`src/rtl/wave_ctrl_pkg.sv`:
```
`default_nettype none
// ============================================================================
//  Module      : wave_ctrl_pkg
//  Description : Shared command, waveform and state encodings plus default
//                parameter values for the waveform sequencer controller.
//  Revision    : 1.0 - initial release
// ============================================================================
package wave_ctrl_pkg;

    localparam int DEF_ACC_W      = 16;
    localparam int DEF_PRIME_LAT  = 2;
    localparam int DEF_SWITCH_LAT = 1;

    // Command opcodes carried on cmd_op
    typedef enum logic [1:0] {
        OP_NOP   = 2'b00,
        OP_START = 2'b01,
        OP_STOP  = 2'b10,
        OP_SET   = 2'b11
    } cmd_op_e;

    // Waveform ROM select codes carried on cmd_wave / rom_select
    localparam logic [1:0] WAVE_TRI     = 2'b00;
    localparam logic [1:0] WAVE_REV_TRI = 2'b01;
    localparam logic [1:0] WAVE_SQUARE  = 2'b10;
    localparam logic [1:0] WAVE_COSINE  = 2'b11;

    // Controller state encoding, visible on the state output
    localparam logic [1:0] ST_IDLE   = 2'b00;
    localparam logic [1:0] ST_PRIME  = 2'b01;
    localparam logic [1:0] ST_RUN    = 2'b10;
    localparam logic [1:0] ST_SWITCH = 2'b11;

endpackage
`default_nettype wire

```
`src/rtl/wave_seq_ctrl_phase_acc.sv`:
```
`default_nettype none
// ============================================================================
//  Module      : phase_acc
//  Description : Phase accumulator with synchronous clear and enable. Exposes
//                the top 8 bits as the ROM address and flags the add that
//                carries out of the accumulator.
//  Revision    : 1.0 - initial release
// ============================================================================
module phase_acc #(
    parameter int ACC_W = 16
) (
    input  logic             clk,
    input  logic             rst_n,
    input  logic             clear,
    input  logic             enable,
    input  logic [ACC_W-1:0] ftw,
    output logic [7:0]       phase,
    output logic             wrap
);

    logic [ACC_W-1:0] acc;
    logic [ACC_W:0]   sum;

    assign sum   = {1'b0, acc} + {1'b0, ftw};
    assign phase = acc[ACC_W-1:ACC_W-8];
    // A clear wins over the add, so no carry is reported in that cycle
    assign wrap  = enable && !clear && sum[ACC_W];

    // Accumulate modulo 2^ACC_W while enabled; clear returns to zero phase
    always_ff @(posedge clk or negedge rst_n) begin
        if (!rst_n) begin
            acc <= '0;
        end else if (clear) begin
            acc <= '0;
        end else if (enable) begin
            acc <= sum[ACC_W-1:0];
        end
    end

endmodule
`default_nettype wire

```
`src/rtl/wave_seq_ctrl.sv`:
```
`default_nettype none
// ============================================================================
//  Module      : wave_seq_ctrl
//  Description : Command-driven DDS sequencer. Primes the waveform ROM, runs
//                the phase accumulator, and applies queued (wave, ftw) updates
//                on a phase wrap, blanking amplitude across a ROM switch.
//  Revision    : 1.0 - initial release
// ============================================================================
module wave_seq_ctrl
    import wave_ctrl_pkg::*;
#(
    parameter int ACC_W      = DEF_ACC_W,
    parameter int PRIME_LAT  = DEF_PRIME_LAT,
    parameter int SWITCH_LAT = DEF_SWITCH_LAT
) (
    input  logic             clk,
    input  logic             rst_n,
    input  logic             cmd_valid,
    output logic             cmd_ready,
    input  logic [1:0]       cmd_op,
    input  logic [1:0]       cmd_wave,
    input  logic [ACC_W-1:0] cmd_ftw,
    output logic             rom_en,
    output logic [1:0]       rom_select,
    output logic [7:0]       rom_phase,
    output logic             amp_valid,
    output logic             wrap,
    output logic [1:0]       state
);

    localparam int               CNT_W       = 8;
    localparam logic [CNT_W-1:0] PRIME_LOAD  = CNT_W'(PRIME_LAT - 1);
    localparam logic [CNT_W-1:0] SWITCH_LOAD = CNT_W'(SWITCH_LAT - 1);

    logic [1:0]       cur_state;
    logic [1:0]       active_wave;
    logic [ACC_W-1:0] active_ftw;
    logic             pend_valid;
    logic [1:0]       pend_wave;
    logic [ACC_W-1:0] pend_ftw;
    logic [CNT_W-1:0] prime_cnt;
    logic [CNT_W-1:0] switch_cnt;

    logic accept;
    logic is_start;
    logic is_stop;
    logic is_set;
    logic do_apply;
    logic wave_change;

    // Handshake decode and pending-apply qualification
    always_comb begin
        cmd_ready   = (cur_state != ST_PRIME);
        accept      = cmd_valid && cmd_ready;
        is_start    = accept && (cmd_op == OP_START);
        is_stop     = accept && (cmd_op == OP_STOP);
        is_set      = accept && (cmd_op == OP_SET);
        // With a zero tuning word the phase never wraps, so apply at once
        do_apply    = pend_valid
                      && ((cur_state == ST_RUN) || (cur_state == ST_SWITCH))
                      && (wrap || (active_ftw == '0));
        wave_change = do_apply && (pend_wave != active_wave);
    end

    assign rom_en     = (cur_state != ST_IDLE);
    assign amp_valid  = (cur_state == ST_RUN);
    assign rom_select = active_wave;
    assign state      = cur_state;

    phase_acc #(
        .ACC_W (ACC_W)
    ) u_phase_acc (
        .clk    (clk),
        .rst_n  (rst_n),
        .clear  (is_stop),
        .enable (rom_en),
        .ftw    (active_ftw),
        .phase  (rom_phase),
        .wrap   (wrap)
    );

    // Sequencer FSM, active configuration and one-deep pending slot
    always_ff @(posedge clk or negedge rst_n) begin
        if (!rst_n) begin
            cur_state   <= ST_IDLE;
            active_wave <= 2'b00;
            active_ftw  <= '0;
            pend_valid  <= 1'b0;
            pend_wave   <= 2'b00;
            pend_ftw    <= '0;
            prime_cnt   <= '0;
            switch_cnt  <= '0;
        end else begin
            case (cur_state)
                ST_IDLE: begin
                    if (is_set) begin
                        active_wave <= cmd_wave;
                        active_ftw  <= cmd_ftw;
                    end
                    if (is_start) begin
                        cur_state <= ST_PRIME;
                        prime_cnt <= PRIME_LOAD;
                    end
                end
                ST_PRIME: begin
                    if (prime_cnt == '0) begin
                        cur_state <= ST_RUN;
                    end else begin
                        prime_cnt <= prime_cnt - CNT_W'(1);
                    end
                end
                ST_RUN, ST_SWITCH: begin
                    if (is_stop) begin
                        cur_state  <= ST_IDLE;
                        pend_valid <= 1'b0;
                    end else begin
                        if (cur_state == ST_SWITCH) begin
                            if (switch_cnt == '0) begin
                                cur_state <= ST_RUN;
                            end else begin
                                switch_cnt <= switch_cnt - CNT_W'(1);
                            end
                        end
                        if (do_apply) begin
                            active_wave <= pend_wave;
                            active_ftw  <= pend_ftw;
                            pend_valid  <= 1'b0;
                            // A new ROM needs its own settling window
                            if (wave_change) begin
                                cur_state  <= ST_SWITCH;
                                switch_cnt <= SWITCH_LOAD;
                            end
                        end
                        // A SET in the apply cycle queues behind the applied one
                        if (is_set) begin
                            pend_valid <= 1'b1;
                            pend_wave  <= cmd_wave;
                            pend_ftw   <= cmd_ftw;
                        end
                    end
                end
                default: cur_state <= ST_IDLE;
            endcase
        end
    end

endmodule
`default_nettype wire

```
`config.mk`:
```
export PLATFORM = ihp-sg13g2
export DESIGN_NAME = wave_seq_ctrl
export DESIGN_NICKNAME = d
export VERILOG_FILES = /design/src/rtl/wave_ctrl_pkg.sv /design/src/rtl/wave_seq_ctrl_phase_acc.sv /design/src/rtl/wave_seq_ctrl.sv
export SDC_FILE = /design/constraint.sdc
export NUM_CORES = 1
export LEC_CHECK = 0
export BUFFER_PORTS_ARGS = -buffer_cell sg13g2_buf_4
export CORE_MARGIN = 35
export CORE_UTILIZATION = 55
export DETAILED_ROUTE_END_ITERATION = 16
export PLACE_DENSITY = 0.73
export SLEW_MARGIN = 10
export SYNTH_ARGS = -nofsm -noshare
export SYNTH_HDL_FRONTEND = slang
export SYNTH_SLANG_ARGS = --single-unit
```
`constraint.sdc`:
```
create_clock -name clk -period 2.15 [get_ports clk]
set_input_delay 0.1075 -clock clk [delete_from_list [all_inputs] [get_ports clk]]
set_output_delay 0.1075 -clock clk [all_outputs]
set_load 0.005 [all_outputs]
```
# [Word-level counts from Yosys, hierarchy flattened]
# Cells that the tools add are included.
[word_totals] word_cells=83 inputBits=23 reg_bits=71 out_inout_bits=16
[op_classes] eq_ne=14 addsub=3 mux=28 n_reduce_logical=28 n_bitwise=1
[ops] cell="two-way mux 16 bit" n=5
[ops] cell="two-way mux 8 bit" n=6
[ops] cell="one-hot mux 16 bit (2 select lines)" n=1
[ops] cell="two-way mux 2 bit" n=10
[ops] cell="adder 16 x 16 -> 17 bit" n=1
[ops] cell="logical NOT 16 bit" n=1
[ops] cell="logical NOT 8 bit" n=2
[ops] cell="one-hot mux 8 bit (2 select lines)" n=1
[ops] cell="subtractor 8 x 1 -> 8 bit, second input constant" n=2
[ops] cell="inequality test 2 bit, second input constant" n=6
[ops] cell="logical AND 1 bit" n=9
[ops] cell="equality test 2 bit, second input constant" n=4
[ops] cell="nonzero test 2 bit" n=4
[ops] cell="one-hot mux 2 bit (3 select lines)" n=1
[ops] cell="AND reduction 2 bit" n=3
[ops] cell="AND reduction 3 bit" n=2
[ops] cell="equality test 2 x 1 -> 1 bit, second input constant" n=2
[ops] cell="one-hot mux 2 bit (2 select lines)" n=1
[ops] cell="AND reduction 4 bit" n=1
[ops] cell="two-way mux 1 bit" n=3
[ops] cell="nonzero test 3 bit" n=1
[ops] cell="logical NOT 2 bit" n=1
[ops] cell="logical OR 1 bit" n=2
[ops] cell="inequality test 2 x 1 -> 1 bit, second input constant" n=1
[ops] cell="other kinds (4)" n=4

# [Logic depth before layout (Yosys ltp)]
# Gate-level depths: netlist of the first run.
[logic_depth] word_depth=13 depth_mapped=13 mapped_depth_nobuf=9

# [By module]
# A second synthesis of the first run with hierarchy kept.
[unflattened] hier_cells=437 area_unflattened_um2=7520.5
[by_module_without_submodules] module="wave_seq_ctrl" instances=1 area_each_um2=4882.6 seq_area_each_um2=2694.4 cells_each=232
[by_module_without_submodules] module="phase_acc" instances=1 area_each_um2=2638.0 seq_area_each_um2=783.8 cells_each=205

# [Worst setup path after synthesis of the first run]
# OpenSTA, ideal clock, no wires.
[synth_path] path_kind="reg2reg" start="register active_ftw[9]" end="register active_ftw[5]" setup_time_ns=0.122 stages_incl_launch_ff=12 period_less_slack_ns=1.758 required_time_ns=2.028 arrival_ns=1.636 path_slack_ns=0.392 path_buffers=2 path_cell_list="dfrbpq_1 -> xnor2_1 -> nor4_2 -> or2_1 -> a221oi_1 -> nand2_2 -> a221oi_1 -> o21ai_1 -> a22oi_1 -> buf_8 -> buf_16 -> mux2_1"
[synth_between] elab_chain_cells=6 elab_cells_between_ends=7 classes_between="1 x add/sub; 1 x eq/ne; 5 x reduce/logical"
[synth_rtl] element="start, declared" line_no="wave_seq_ctrl.sv:37" rtl="logic [ACC_W-1:0] active_ftw;"
[synth_rtl] element="start signal, assigned" line_no="wave_seq_ctrl.sv:98" rtl="active_ftw <= cmd_ftw;"
[synth_rtl] element="start signal, assigned" line_no="wave_seq_ctrl.sv:126" rtl="active_ftw <= pend_ftw;"
[synth_rtl] element="adder 16 x 16 -> 17 bit" line_no="wave_seq_ctrl_phase_acc.sv:24" rtl="assign sum = {1'b0, acc} + {1'b0, ftw};"
[synth_rtl] element="logical AND 1 bit" line_no="wave_seq_ctrl_phase_acc.sv:27" rtl="assign wrap = enable && !clear && sum[ACC_W];"
[synth_rtl] element="logical OR 1 bit (*)" line_no="wave_seq_ctrl.sv:61" rtl="&& (wrap || (active_ftw == '0));"
[synth_rtl] element="logical AND 1 bit (*)" line_no="wave_seq_ctrl.sv:61"
[synth_rtl] element="inequality test 2 bit (no source line) (*)"
[synth_rtl] element="AND reduction 4 bit (no source line) (*)"
# Mark *: on every way between the ends. The rest lies on a longest branch, timed or not.
# A chain may end at the register's enable or synchronous reset.

# [Worst setup path in the final report of the first run]
[layout_path] start="register active_ftw[8]" end="register active_ftw[14]"
# Same word-level chain as after synthesis.

==> metrics.md, run 1 <==
| Metric | Value |
|---|---|
| H-Tree Depth | 4 |
| Fin. Hold Viols | 0 |
| CTS Buf Count | 17 |
| R2R Path Start | active_ftw[8] |
| Reg2reg setup slack | 0.16 ns |
| Post-Syn Area | 7670 µm² |
| Nets | 543 |
| Predominant post-synthesis flop cell | dfrbpq_1 |
| CP Class | reg -> reg |
| Initial antenna violation count | 0 |
| Gate Count Post-Synth | 451 |
| Max stage delay cell, worst path | dfrbpq_1 |
| Worst-path fanout max | 8 |
| Final estimated routing congestion in global placement | 0.496 |
| Detailed Place HPWL | 10100 µm |
| Grt Metal4 use | 0.000242 |
| # IOs | 39 |
| Clock-pin slew on the worst setup and hold paths | 0.03 ns |
| Status | complete, but fails checks |
| Crit path largest cell delay | 0.28 ns |
| Worst endpoint data arrival time | 2.20 ns |
| Worst Setup End Kind | flop |
| N_diodes | 0 |
| Fmax | 0.503 GHz |
| FF-to-FF End | active_ftw[14] |
| Worst-Margin Slew | 0.305 ns |
| CTS resizes | 0 |
| CTS tree | built |
| Root Driver | buf_4 |
| Mean Syn Cell Area | 17.0 µm² |
| P per Cell Area | 322 nW/µm² |
| WHS Path Cells | 4 |
| Routing usage on Metal2 | 0.122 |
| Top cells by count, synth | 71 x dfrbpq_1, 57 x mux2_1, 54 x nor2_1, 30 x xnor2_1 |
| Delay-heaviest family, CP | compound AO/OA/AOI/OAI gates |
| #FFs+latches synth | 71 |
| Cell chain of the critical path | xnor2_1 -> nor4_2 -> or2_1 -> a221oi_1 -> buf_2 -> nand2_2 -> a221oi_1 -> o21ai_1 -> a22oi_1 -> buf_2 -> mux2_1 |
| Placement row count | 30 |
| DRC viols | 0 |
| VDD IR max | 4.16 mV |
| CTS Buffer Depth | 2 |
| Crit path launch type | flop |
| Max Cap Viol | 0 |
| Static leakage | 351 nW |
| Hold path start | cmd_valid |
| Worst r2r path cells | 11 |
| Core Area | 13300 µm² |
| Drt pass-1 iters | 4 |
| Global route overflow | 0 |
| Worst-Skew Late Latency | 0.33 ns |
| Share of the synthesized area in the top cell type | 0.453 |
| # setup viols final | 0 |
| Die Width | 188 µm |
| Total GRT Usage | 0.0505 |
| Die Y | 188 µm |
| Seq/Total Area, Yosys | 0.453 |
| PortBufs | 38 |
| Failing checks | max-fanout violations |
| Pin count of the biggest net entering global routing | 17 |
| Fin Setup TNS | 0 ns |
| Buf+Inv Stages, Crit Path | 2 |
| Max Clock Skew | 0.00315 ns |
| Hold slack | 0.128 ns |
| Overall Power | 2.82 mW |
| DR vias/cell | 6.14 |
| Most common cell in the synthesized netlist | dfrbpq_1 |
| Synth area leader | dfrbpq_1 |
| Initial DRC Count | 112 |
| Layout cell share with drive strength beyond 1 | 0.121 |
| Net count after synthesis | 474 |
| Endpoint of the worst hold path | prime_cnt[2] |
| GR peak layer | Metal2 |
| Total Routed Length | 13200 µm |
| Routed via count | 3235 |
| Post-DRT Antenna Nets | 0 |
| Metal3 usage | 0.0835 |
| Clock tree sinks | 71 |
| YS warnings | 1 |
| Slew HR | 0.878 |
| N_taps | 0 |
| DR WL/cell | 25.0 µm |
| Global-route wire length before repair | 21300 µm |
| Initial Utilization | 0.575 |
| Die area | 35400 µm² |
| Unrepaired setup endpoints after global routing | no |
| Tcrit/Tclk final | 0.924 |
| HP Class | in -> reg |
| Critical path data required time | 2.37 ns |
| Vias in the first global route | 3453 |
| Largest cells by area after synthesis | dfrbpq_1 45%, mux2_1 13%, xnor2_1 5.7% |
| Layout area overhead | 14.1% |
| Fin crit period | 1.99 ns |
| Post-synth cell types | 32 |
| Slew Viols, Final | 0 |
| Max-fanout violation count | 1 |
layout by cell type (no fill, tap or decap):
cell type	synthesis	final
dfrbpq_1	71	71
mux2_1	57	57
nor2_1	54	54
buf_4	3	40
xnor2_1	30	30
inv_1	20	29
o21ai_1	29	29
buf_1	29	29
nand2_1	28	28
a21oi_1	22	22
dlygate4sd3_1	0	19
nor3_1	16	16
buf_8	5	16
nand3_1	13	13
nor2b_1	9	9
nor4_1	9	9
xor2_1	7	7
and2_1	6	6
or2_1	5	5
nand2b_1	5	5
a21o_1	5	5
a22oi_1	4	4
a221oi_1	4	4
nand4_1	4	4
or3_1	4	4
and3_1	3	3
buf_2	1	3
nor4_2	2	2
a21oi_2	1	1
a21o_2	1	1
nand2_2	1	1
or4_1	1	1
report_power, final:
group	internal [mW]	switching (mW)	total (mW)
registers	1.75	0.00972	1.76
logic	0.0622	0.0472	0.109
clock network	0.573	0.372	0.945
area by class of cell:
type | instances | area [µm²]
clock buffers | 17 | 392
clock inverters | 9 | 49.0
fillers | 628 | 4580
inverters | 20 | 109
multi-input cells | 320 | 3610
flip-flops and latches | 71 | 3480
repair buffers | 90 | 1110
how the worst max path moves through the flow:
stage,start,end,cells past startpoint
floorplan,active_ftw[9],active_ftw[5],11
global placement,active_ftw[8],active_ftw[11],10
detailed placement,active_ftw[8],active_ftw[14],10
CTS,active_ftw[8],active_ftw[14],10
global route,active_ftw[8],wrap,11
finish,active_ftw[8],active_ftw[14],11
tightest hold or removal path: cells and delay by family:
family                 cells  cell delay, ns
and+or+nand+nor            2            0.19
AOI/OAI and AO/OA          1            0.04
buffers and inverters      1            0.06
through the flow:
stage	setup slack [ns]	area (µm²)	instances	util
2_1_floorplan	0.392	7670	451	-
3_3_place_gp	0.201	7990	481	0.599
3_5_place_dp	0.110	7990	481	0.599
4_1_cts	0.0974	8750	526	0.656
5_1_grt	0.00112	8750	527	0.656
6_report	0.163	8750	527	0.656
cell families after synthesis:
kind of cell,count (synthesis),synth area share
DFF,71,0.453
and+or+nand+nor,160,0.180
buffers and inverters,60,0.0757
AOI/OAI and AO/OA,66,0.0856
xor gates and xnor gates,37,0.0700
muxes,57,0.135
registers in the layout, summed over array words and instances (netlist names):
signal,cells
state,2
active_ftw,16
u_phase_acc.acc,16
rom_select,2
prime_cnt,8
pend_wave,2
pend_ftw,16
pend_valid,1
switch_cnt,8
per-layer routing:
metal	wire length [µm]	share of wire
Metal3	6030	0.46
Metal5	0	0
Metal2	6980	0.53
Metal4	198	0.015
what timing repair did:
item,4_1_cts,5_1_grt
hold buffers,19,0
endpoints found under the hold margin,21,0
endpoints found under the setup margin,0,17
setup buffers,0,1
Note: power is estimated with default switching activity, not from simulation.
==> run 2: changes to the inputs <==
- CELL_PAD_IN_SITES_DETAIL_PLACEMENT: not set -> 0
- CELL_PAD_IN_SITES_GLOBAL_PLACEMENT: not set -> 1
- CORE_UTILIZATION: 55 -> 49
- PLACE_DENSITY: 0.73 -> 0.79
==> run 2 against run 1 <==
Effect of this change:
- the run still ends with max-fanout violations unresolved
- clock-buffer cell count unchanged
- sequential share of layout area barely moved
- largest cell class unchanged
- critical path type is now reg -> out
- sequential cell count unchanged
==> metrics.md, run 2 (synthesis results as in run 1) <==
| Metric | Value |
|---|---|
| Status | complete, but fails checks (unchanged) |
| Failing checks | max-fanout violations (unchanged) |
| Initial DRC Count | 129 (was 112) |
| Max Cap Viol | 0 (unchanged) |
| Unrepaired setup endpoints after global routing | no (unchanged) |
| Max stage delay cell, worst path | dfrbpq_1 (unchanged) |
| Fillers | 791 (was 628) |
| H-Tree Depth | 4 (unchanged) |
| CTS Buf Count | 17 (unchanged) |
| Global route overflow | 0 (unchanged) |
| WHS Path Cells | 4 (unchanged) |
| Worst r2r path cells | 11 (unchanged) |
| Fin crit period | 1.97 ns (was 1.99 ns) |
| Die Width | 195 µm (was 188 µm) |
| Initial antenna violation count | 0 (unchanged) |
| Wire length on Metal2 | 6490 µm (was 6980 µm) |
| Drt pass-1 iters | 4 (unchanged) |
| Die Y | 195 µm (was 188 µm) |
| Wire length on Metal3 | 6470 µm (was 6030 µm) |
| Setup ws final | 0.181 ns (was 0.163 ns) |
| Commonest non-fill, non-tap cell in the layout | dfrbpq_1 (unchanged) |
| Critical path data required time | 2.04 ns (was 2.37 ns) |
| # IOs | 39 (unchanged) |
| Core Area | 15100 µm² (was 13300 µm²) |
| Worst endpoint data arrival time | 1.86 ns (was 2.20 ns) |
| DR vias/cell | 6.08 (was 6.14) |
| Slew HR | 0.858 (was 0.878) |
| Static leakage | 457 nW (was 351 nW) |
| Cell chain of the critical path | xnor2_1 -> nor4_2 -> or2_1 -> a221oi_1 -> nand3_1 -> a21oi_1 -> a21oi_1 -> o21ai_1 -> a21oi_1 -> buf_4 (was xnor2_1 -> nor4_2 -> or2_1 -> a221oi_1 -> buf_2 -> nand2_2 -> a221oi_1 -> o21ai_1 -> a22oi_1 -> buf_2 -> mux2_1) |
| Fin. Hold Viols | 0 (unchanged) |
| DRC viols | 0 (unchanged) |
| Clock-pin slew on the worst setup and hold paths | 0.04 ns (was 0.03 ns) |
| Place WS | 0.160 ns (was 0.110 ns) |
| Layout area overhead | 14.3% (was 14.1%) |
| Reg area | 3480 µm² (about the same) |
| Global-route wire length before repair | 21100 µm (was 21300 µm) |
| Die area | 38100 µm² (was 35400 µm²) |
| P per Cell Area | 321 nW/µm² (was 322 nW/µm²) |
| Pin count of the biggest net entering global routing | 17 (unchanged) |
| DR WL Metal4 | 165 µm (was 198 µm) |
| DR WL/cell | 24.9 µm (was 25.0 µm) |
| Worst-Skew Late Latency | 0.33 ns (about the same) |
| Buf+Inv Stages, Crit Path | 1 (was 2) |
| Final estimated routing congestion in global placement | 0.496 (about the same) |
| N_taps | 0 (unchanged) |
| Worst-path fanout max | 7 (was 8) |
| Commonest non-fill, non-tap cells in the layout | 70 x dfrbpq_1, 57 x mux2_1, 54 x nor2_1 (was 71 x dfrbpq_1, 57 x mux2_1, 54 x nor2_1) |
| PortBufs | 38 (unchanged) |
| Initial Utilization | 0.508 (was 0.575) |
| Placement row count | 32 (was 30) |
| Delay-heaviest family, CP | compound AO/OA/AOI/OAI gates (unchanged) |
| N_diodes | 0 (unchanged) |
| Max Clock Skew | 0.00527 ns (was 0.00315 ns) |
| Layout cell share with drive strength beyond 1 | 0.123 (was 0.121) |
| Root Driver | buf_4 (unchanged) |
| Nets | 544 (was 543) |
| Worst-Margin Slew | 0.357 ns (was 0.305 ns) |
| Max-fanout violation count | 1 (unchanged) |
| Crit path launch type | flop (unchanged) |
| CP Class | reg -> out (was reg -> reg) |
| Total Routed Length | 13100 µm (was 13200 µm) |
| CP dominant cell by count | a21oi_1 |
| WP depth | 10 (was 11) |
| # setup viols final | 0 (unchanged) |
| Worst Setup End Kind | output port (was flop) |
| Tcrit/Tclk final | 0.916 (was 0.924) |
| CTS Buffer Depth | 2 (unchanged) |
| CTS tree | built (unchanged) |
| Biggest regs | active_ftw x16, pend_ftw x16, u_phase_acc.acc x16 (unchanged) |
| Post-DRT Antenna Nets | 0 (unchanged) |
| Total GRT Usage | 0.0470 (was 0.0505) |
| Crit path largest cell delay | 0.27 ns (was 0.28 ns) |
| Fmax | 0.508 GHz (was 0.503 GHz) |
| Slew Viols, Final | 0 (unchanged) |
| Vias in the first global route | 3407 (was 3453) |
| Routed via count | 3210 (was 3235) |
| Fin Setup TNS | 0 ns (unchanged) |
| HP Class | in -> reg (unchanged) |
| Clock tree sinks | 71 (unchanged) |
| VDD IR max | 9.67 mV (was 4.16 mV) |
| Uppermost layer routed | Metal4 (unchanged) |
| Footprint of the multi-input gates | 3610 µm² (unchanged) |
| Detailed Place HPWL | 10300 µm (was 10100 µm) |
## run 2: changes by cell type in the layout (fill, tap and decap cells not counted), sizes merged
cell | previous run | this run
buf | 88 | 89
## run 2: per-stage QoR
| step | utilization | hold WS, ns | cell area [µm²] | power [mW] | std cells |
|---|---|---|---|---|---|
| 3_5_place_dp | 0.529 | 0.270 | 7990 | 1.87 | 481 |
| 2_1_floorplan | - | 0.205 | 7670 | 1.81 | 451 |
| 3_3_place_gp | 0.529 | 0.271 | 7990 | 1.87 | 481 |
| 4_1_cts | 0.579 | 0.120 | 8740 | 2.84 | 526 |
| 6_report | 0.581 | 0.135 | 8770 | 2.82 | 528 |
| 5_1_grt | 0.581 | 0.119 | 8770 | 2.90 | 528 |
## run 2: worst paths after layout
kind | startpoint | to | slack [ns]
worst max-delay path | u_phase_acc.acc[8] | wrap | 0.18
max in group asynchronous | rst_n | active_ftw[6] | 1.18
min in group asynchronous | rst_n | pend_ftw[15] | 0.35
worst min-delay path | cmd_valid | prime_cnt[3] | 0.13
worst max register to register | u_phase_acc.acc[8] | rom_select[0] | 0.21
worst min register to register | switch_cnt[7] | switch_cnt[7] | 0.28
## run 2: worst min-delay path: cells and delay by family
family                 cells  cell delay [ns]
AOI/OAI and AO/OA          1             0.05
buffers and inverters      1             0.06
and+or+nand+nor            2             0.19
## run 2: cell type report
class	instances	area share
sequential	71	0.397
timing repair buffer	91	0.128
clock inverter	9	0.00559
clock buffer	17	0.0447
inverter	20	0.0124
multi-input combinational	320	0.412
## run 2: power breakdown
part | internal, mW | switching, mW | total, mW
clock network | 0.573 | 0.372 | 0.945
logic | 0.0626 | 0.0468 | 0.109
registers | 1.75 | 0.00904 | 1.76
## run 2: routing by layer
metal	vias up	global-route usage
Metal5	-	0
Metal4	0	0
Metal3	32	0.0849
Metal2	1450	0.105
Metal1	1728	-
## run 2: timing repair
item	in CTS	in global routing
endpoints found under the hold margin	21	0
setup endpoints to repair	0	7
gates resized for setup	0	3
setup buffers	0	2
hold buffers	19	0
==> run 3: changes to the inputs <==
--- a/config.mk
+++ b/config.mk
@@ -11,5 +11,5 @@
 export CORE_MARGIN = 35
-export CORE_UTILIZATION = 49
+export CORE_UTILIZATION = 30
 export DETAILED_ROUTE_END_ITERATION = 16
-export PLACE_DENSITY = 0.79
+export PLACE_DENSITY = 0.51
 export SLEW_MARGIN = 10
--- a/constraint.sdc
+++ b/constraint.sdc
@@ -3,2 +3,2 @@
 set_output_delay 0.1075 -clock clk [all_outputs]
-set_load 0.005 [all_outputs]
+set_load 0.01 [all_outputs]
==> run 3 against run 2 <==
Effect of this change:
- the run still ends with max-fanout violations unresolved
- via count decreased by 0.90%
- worst setup slack better by 0.059 ns
- worst hold slack worse by 0.11 ns
- maximum frequency rose by 3.1%
- sequential share of layout area shrank 1.7 points
- clock skew up 0.016 ns
- sequential power barely moved
- non-clock buffer count grew 4
- clock-buffer cell count is the same
- design area rose by 4.4%
- critical path type is now reg -> reg
==> metrics.md, run 3 (synthesis results as in run 1) <==
| Metric | Value |
|---|---|
| Slew Viols, Final | 0 (unchanged) |
| Hold path start | cmd_ftw[0] (was cmd_valid) |
| PortBufs | 38 (unchanged) |
| Pint | 2.94 mW (was 2.39 mW) |
| DRC viols | 0 (unchanged) |
| Footprint of the multi-input gates | 3620 µm² (was 3610 µm²) |
| Failing checks | max-fanout violations (unchanged) |
| Total Routed Length | 14900 µm (was 13100 µm) |
| Worst endpoint data arrival time | 2.08 ns (was 1.86 ns) |
| Global-route wire length before repair | 22800 µm (was 21100 µm) |
| Core Area | 24800 µm² (was 15100 µm²) |
| Tcrit/Tclk final | 0.888 (was 0.916) |
| Worst-Margin Slew | 0.372 ns (was 0.357 ns) |
| Post-DRT Antenna Nets | 0 (unchanged) |
| Crit path from | u_phase_acc.acc[9] (was u_phase_acc.acc[8]) |
| Nets | 548 (was 544) |
| CP Class | reg -> reg (was reg -> out) |
| Last element of the critical path | active_ftw[4] (was wrap) |
| Worst r2r path cells | 12 (was 11) |
| DR WL/cell | 28.0 µm (was 24.9 µm) |
| Layout cell share with drive strength beyond 1 | 0.126 (was 0.123) |
| Total GRT Usage | 0.0388 (was 0.0470) |
| Fmax | 0.524 GHz (was 0.508 GHz) |
| Max Clock Skew | 0.0213 ns (was 0.00527 ns) |
| Global route overflow | 0 (unchanged) |
| Die Width | 230 µm (was 195 µm) |
| Worst Setup End Kind | flop (was output port) |
| VDD IR max | 8.67 mV (was 9.67 mV) |
| Die Y | 230 µm (was 195 µm) |
| Static leakage | 1030 nW (was 457 nW) |
| Fin. Hold Viols | 0 (unchanged) |
| Max-fanout violation count | 1 (unchanged) |
| Max Cap Viol | 0 (unchanged) |
| Worst-path fanout max | 8 (was 7) |
| Hold slack | 0.0253 ns (was 0.135 ns) |
| Vias in the first global route | 3369 (was 3407) |
| Slew HR | 0.852 (was 0.858) |
| Routed via count | 3181 (was 3210) |
| P_sw | 0.542 mW (was 0.428 mW) |
| Fin crit period | 1.91 ns (was 1.97 ns) |
| Placement row count | 41 (was 32) |
| Sequential power share | 0.506 (was 0.625) |
| # IOs | 39 (unchanged) |
| CTS Buf Count | 17 (unchanged) |
| Drt pass-1 iters | 4 (unchanged) |
| Layout area overhead | 19.3% (was 14.3%) |
| Die area | 52900 µm² (was 38100 µm²) |
| Worst-Skew Late Latency | 0.31 ns (was 0.33 ns) |
| Comb power frac | 0.031 (was 0.039) |
| Commonest non-fill, non-tap cells in the layout | 71 x dfrbpq_1, 57 x mux2_1, 54 x nor2_1 (was 70 x dfrbpq_1, 57 x mux2_1, 54 x nor2_1) |
| Final std cells w/o fill | 532 (was 528) |
| Crit path largest cell delay | 0.24 ns (was 0.27 ns) |
| Reg2reg setup slack | 0.24 ns (was 0.21 ns) |
| CTS Buffer Depth | 2 (unchanged) |
| Initial DRC Count | 81 (was 129) |
| Placed insts | 483 (was 481) |
| Initial antenna violation count | 0 (unchanged) |
| FF-to-FF End | active_ftw[4] (was rom_select[0]) |
| Fin Setup TNS | 0 ns (unchanged) |
| Commonest non-fill, non-tap cell in the layout | dfrbpq_1 (unchanged) |
| Fillers | 1573 (was 791) |
| Pin count of the biggest net entering global routing | 17 (unchanged) |
| Detailed Place HPWL | 11600 µm (was 10300 µm) |
| Sw Share | 0.156 (was 0.152) |
| N_diodes | 0 (unchanged) |
| Initial Utilization | 0.310 (was 0.508) |
| Crit path launch type | flop (unchanged) |
| H-Tree Depth | 4 (unchanged) |
| DR vias/cell | 5.98 (was 6.08) |
| R2R Path Start | u_phase_acc.acc[9] (was u_phase_acc.acc[8]) |
| Root Driver | buf_8 (was buf_4) |
| Status | complete, but fails checks (unchanged) |
| N_taps | 0 (unchanged) |
| # setup viols final | 0 (unchanged) |
| Max stage delay cell, worst path | dfrbpq_1 (unchanged) |
| Clk pwr share | 0.462 (was 0.336) |
| Clock tree sinks | 71 (unchanged) |
| Final estimated routing congestion in global placement | 0.491 (was 0.496) |
| HP Class | in -> reg (unchanged) |
| Reg area | 3480 µm² (about the same) |
| Critical path data required time | 2.32 ns (was 2.04 ns) |
| Biggest regs | active_ftw x16, pend_ftw x16, u_phase_acc.acc x16 (unchanged) |
| Cell chain of the critical path | xnor2_1 -> nor4_2 -> or2_1 -> a221oi_1 -> buf_2 -> nand2_2 -> a221oi_1 -> o21ai_1 -> a22oi_1 -> buf_2 -> buf_4 -> mux2_1 (was xnor2_1 -> nor4_2 -> or2_1 -> a221oi_1 -> nand3_1 -> a21oi_1 -> a21oi_1 -> o21ai_1 -> a21oi_1 -> buf_4) |
| Clock-pin slew on the worst setup and hold paths | 0.03 ns (was 0.04 ns) |
| P per Cell Area | 381 nW/µm² (was 321 nW/µm²) |
| CTS tree | built (unchanged) |
-- run 3: area by class of cell --
class / instances / area share
flip-flops and latches: 71 / 0.380
clock buffers: 17 / 0.0819
repair buffers: 95 / 0.125
clock inverters: 9 / 0.00535
multi-input cells: 320 / 0.396
inverters: 20 / 0.0119
-- run 3: repair_timing --
item	CTS	global route
gates resized for setup	0	2
hold buffers	16	2
setup buffers	0	5
endpoints found under the hold margin	16	4
endpoints found under the setup margin	0	16
-- run 3: metal layers --
metal | vias to the layer above | wire (µm) | share of wire | GRT usage
Metal3 | 9 | 7360 | 0.49 | 0.0702
Metal1 | 1739 | - | - | -
Metal5 | - | 0 | 0 | 0
Metal4 | 0 | 24 | 0.0016 | 0
Metal2 | 1433 | 7520 | 0.50 | 0.0863
-- run 3: power groups by stage --
stage                     sequential [mW]  combinational (mW)  clock (mW)
after floorplan                      1.77              0.0387           0
after global placement               1.78              0.0920           0
after detailed placement             1.78              0.0920           0
after CTS                            1.76               0.111        1.64
after global routing                 1.76               0.122        1.70
final                                1.76               0.110        1.61
-- run 3: metrics by stage --
| stage | cell area (µm²) | worst slack (ns) | util | power [mW] |
|---|---|---|---|---|
| CTS | 9070 | 0.0778 | 0.366 | 3.52 |
| detailed placement | 8010 | 0.124 | 0.323 | 1.87 |
| floorplan | 7670 | 0.392 | - | 1.81 |
| global route | 9150 | -0.00653 | 0.369 | 3.59 |
| global placement | 8010 | 0.144 | 0.323 | 1.87 |
| finish | 9150 | 0.240 | 0.369 | 3.48 |
-- run 3: worst min path at each step --
stage,end,slack [ns],depth (start not counted)
after floorplan,active_ftw[0],0.20,0
after global placement,switch_cnt[7],0.27,1
after detailed placement,switch_cnt[7],0.28,1
after CTS,pend_ftw[1],0.0008,2
after global routing,pend_ftw[0],0.01,2
final,pend_ftw[0],0.03,2
-- run 3: worst max-delay path: cells and delay by family (launching register included) --
family / cells / cell delay (ns)
muxes: 1 / 0.17
DFF: 1 / 0.24
AOI/OAI and AO/OA: 4 / 0.55
and+or+nand+nor: 3 / 0.29
xor gates and xnor gates: 1 / 0.17
buffers and inverters: 3 / 0.37
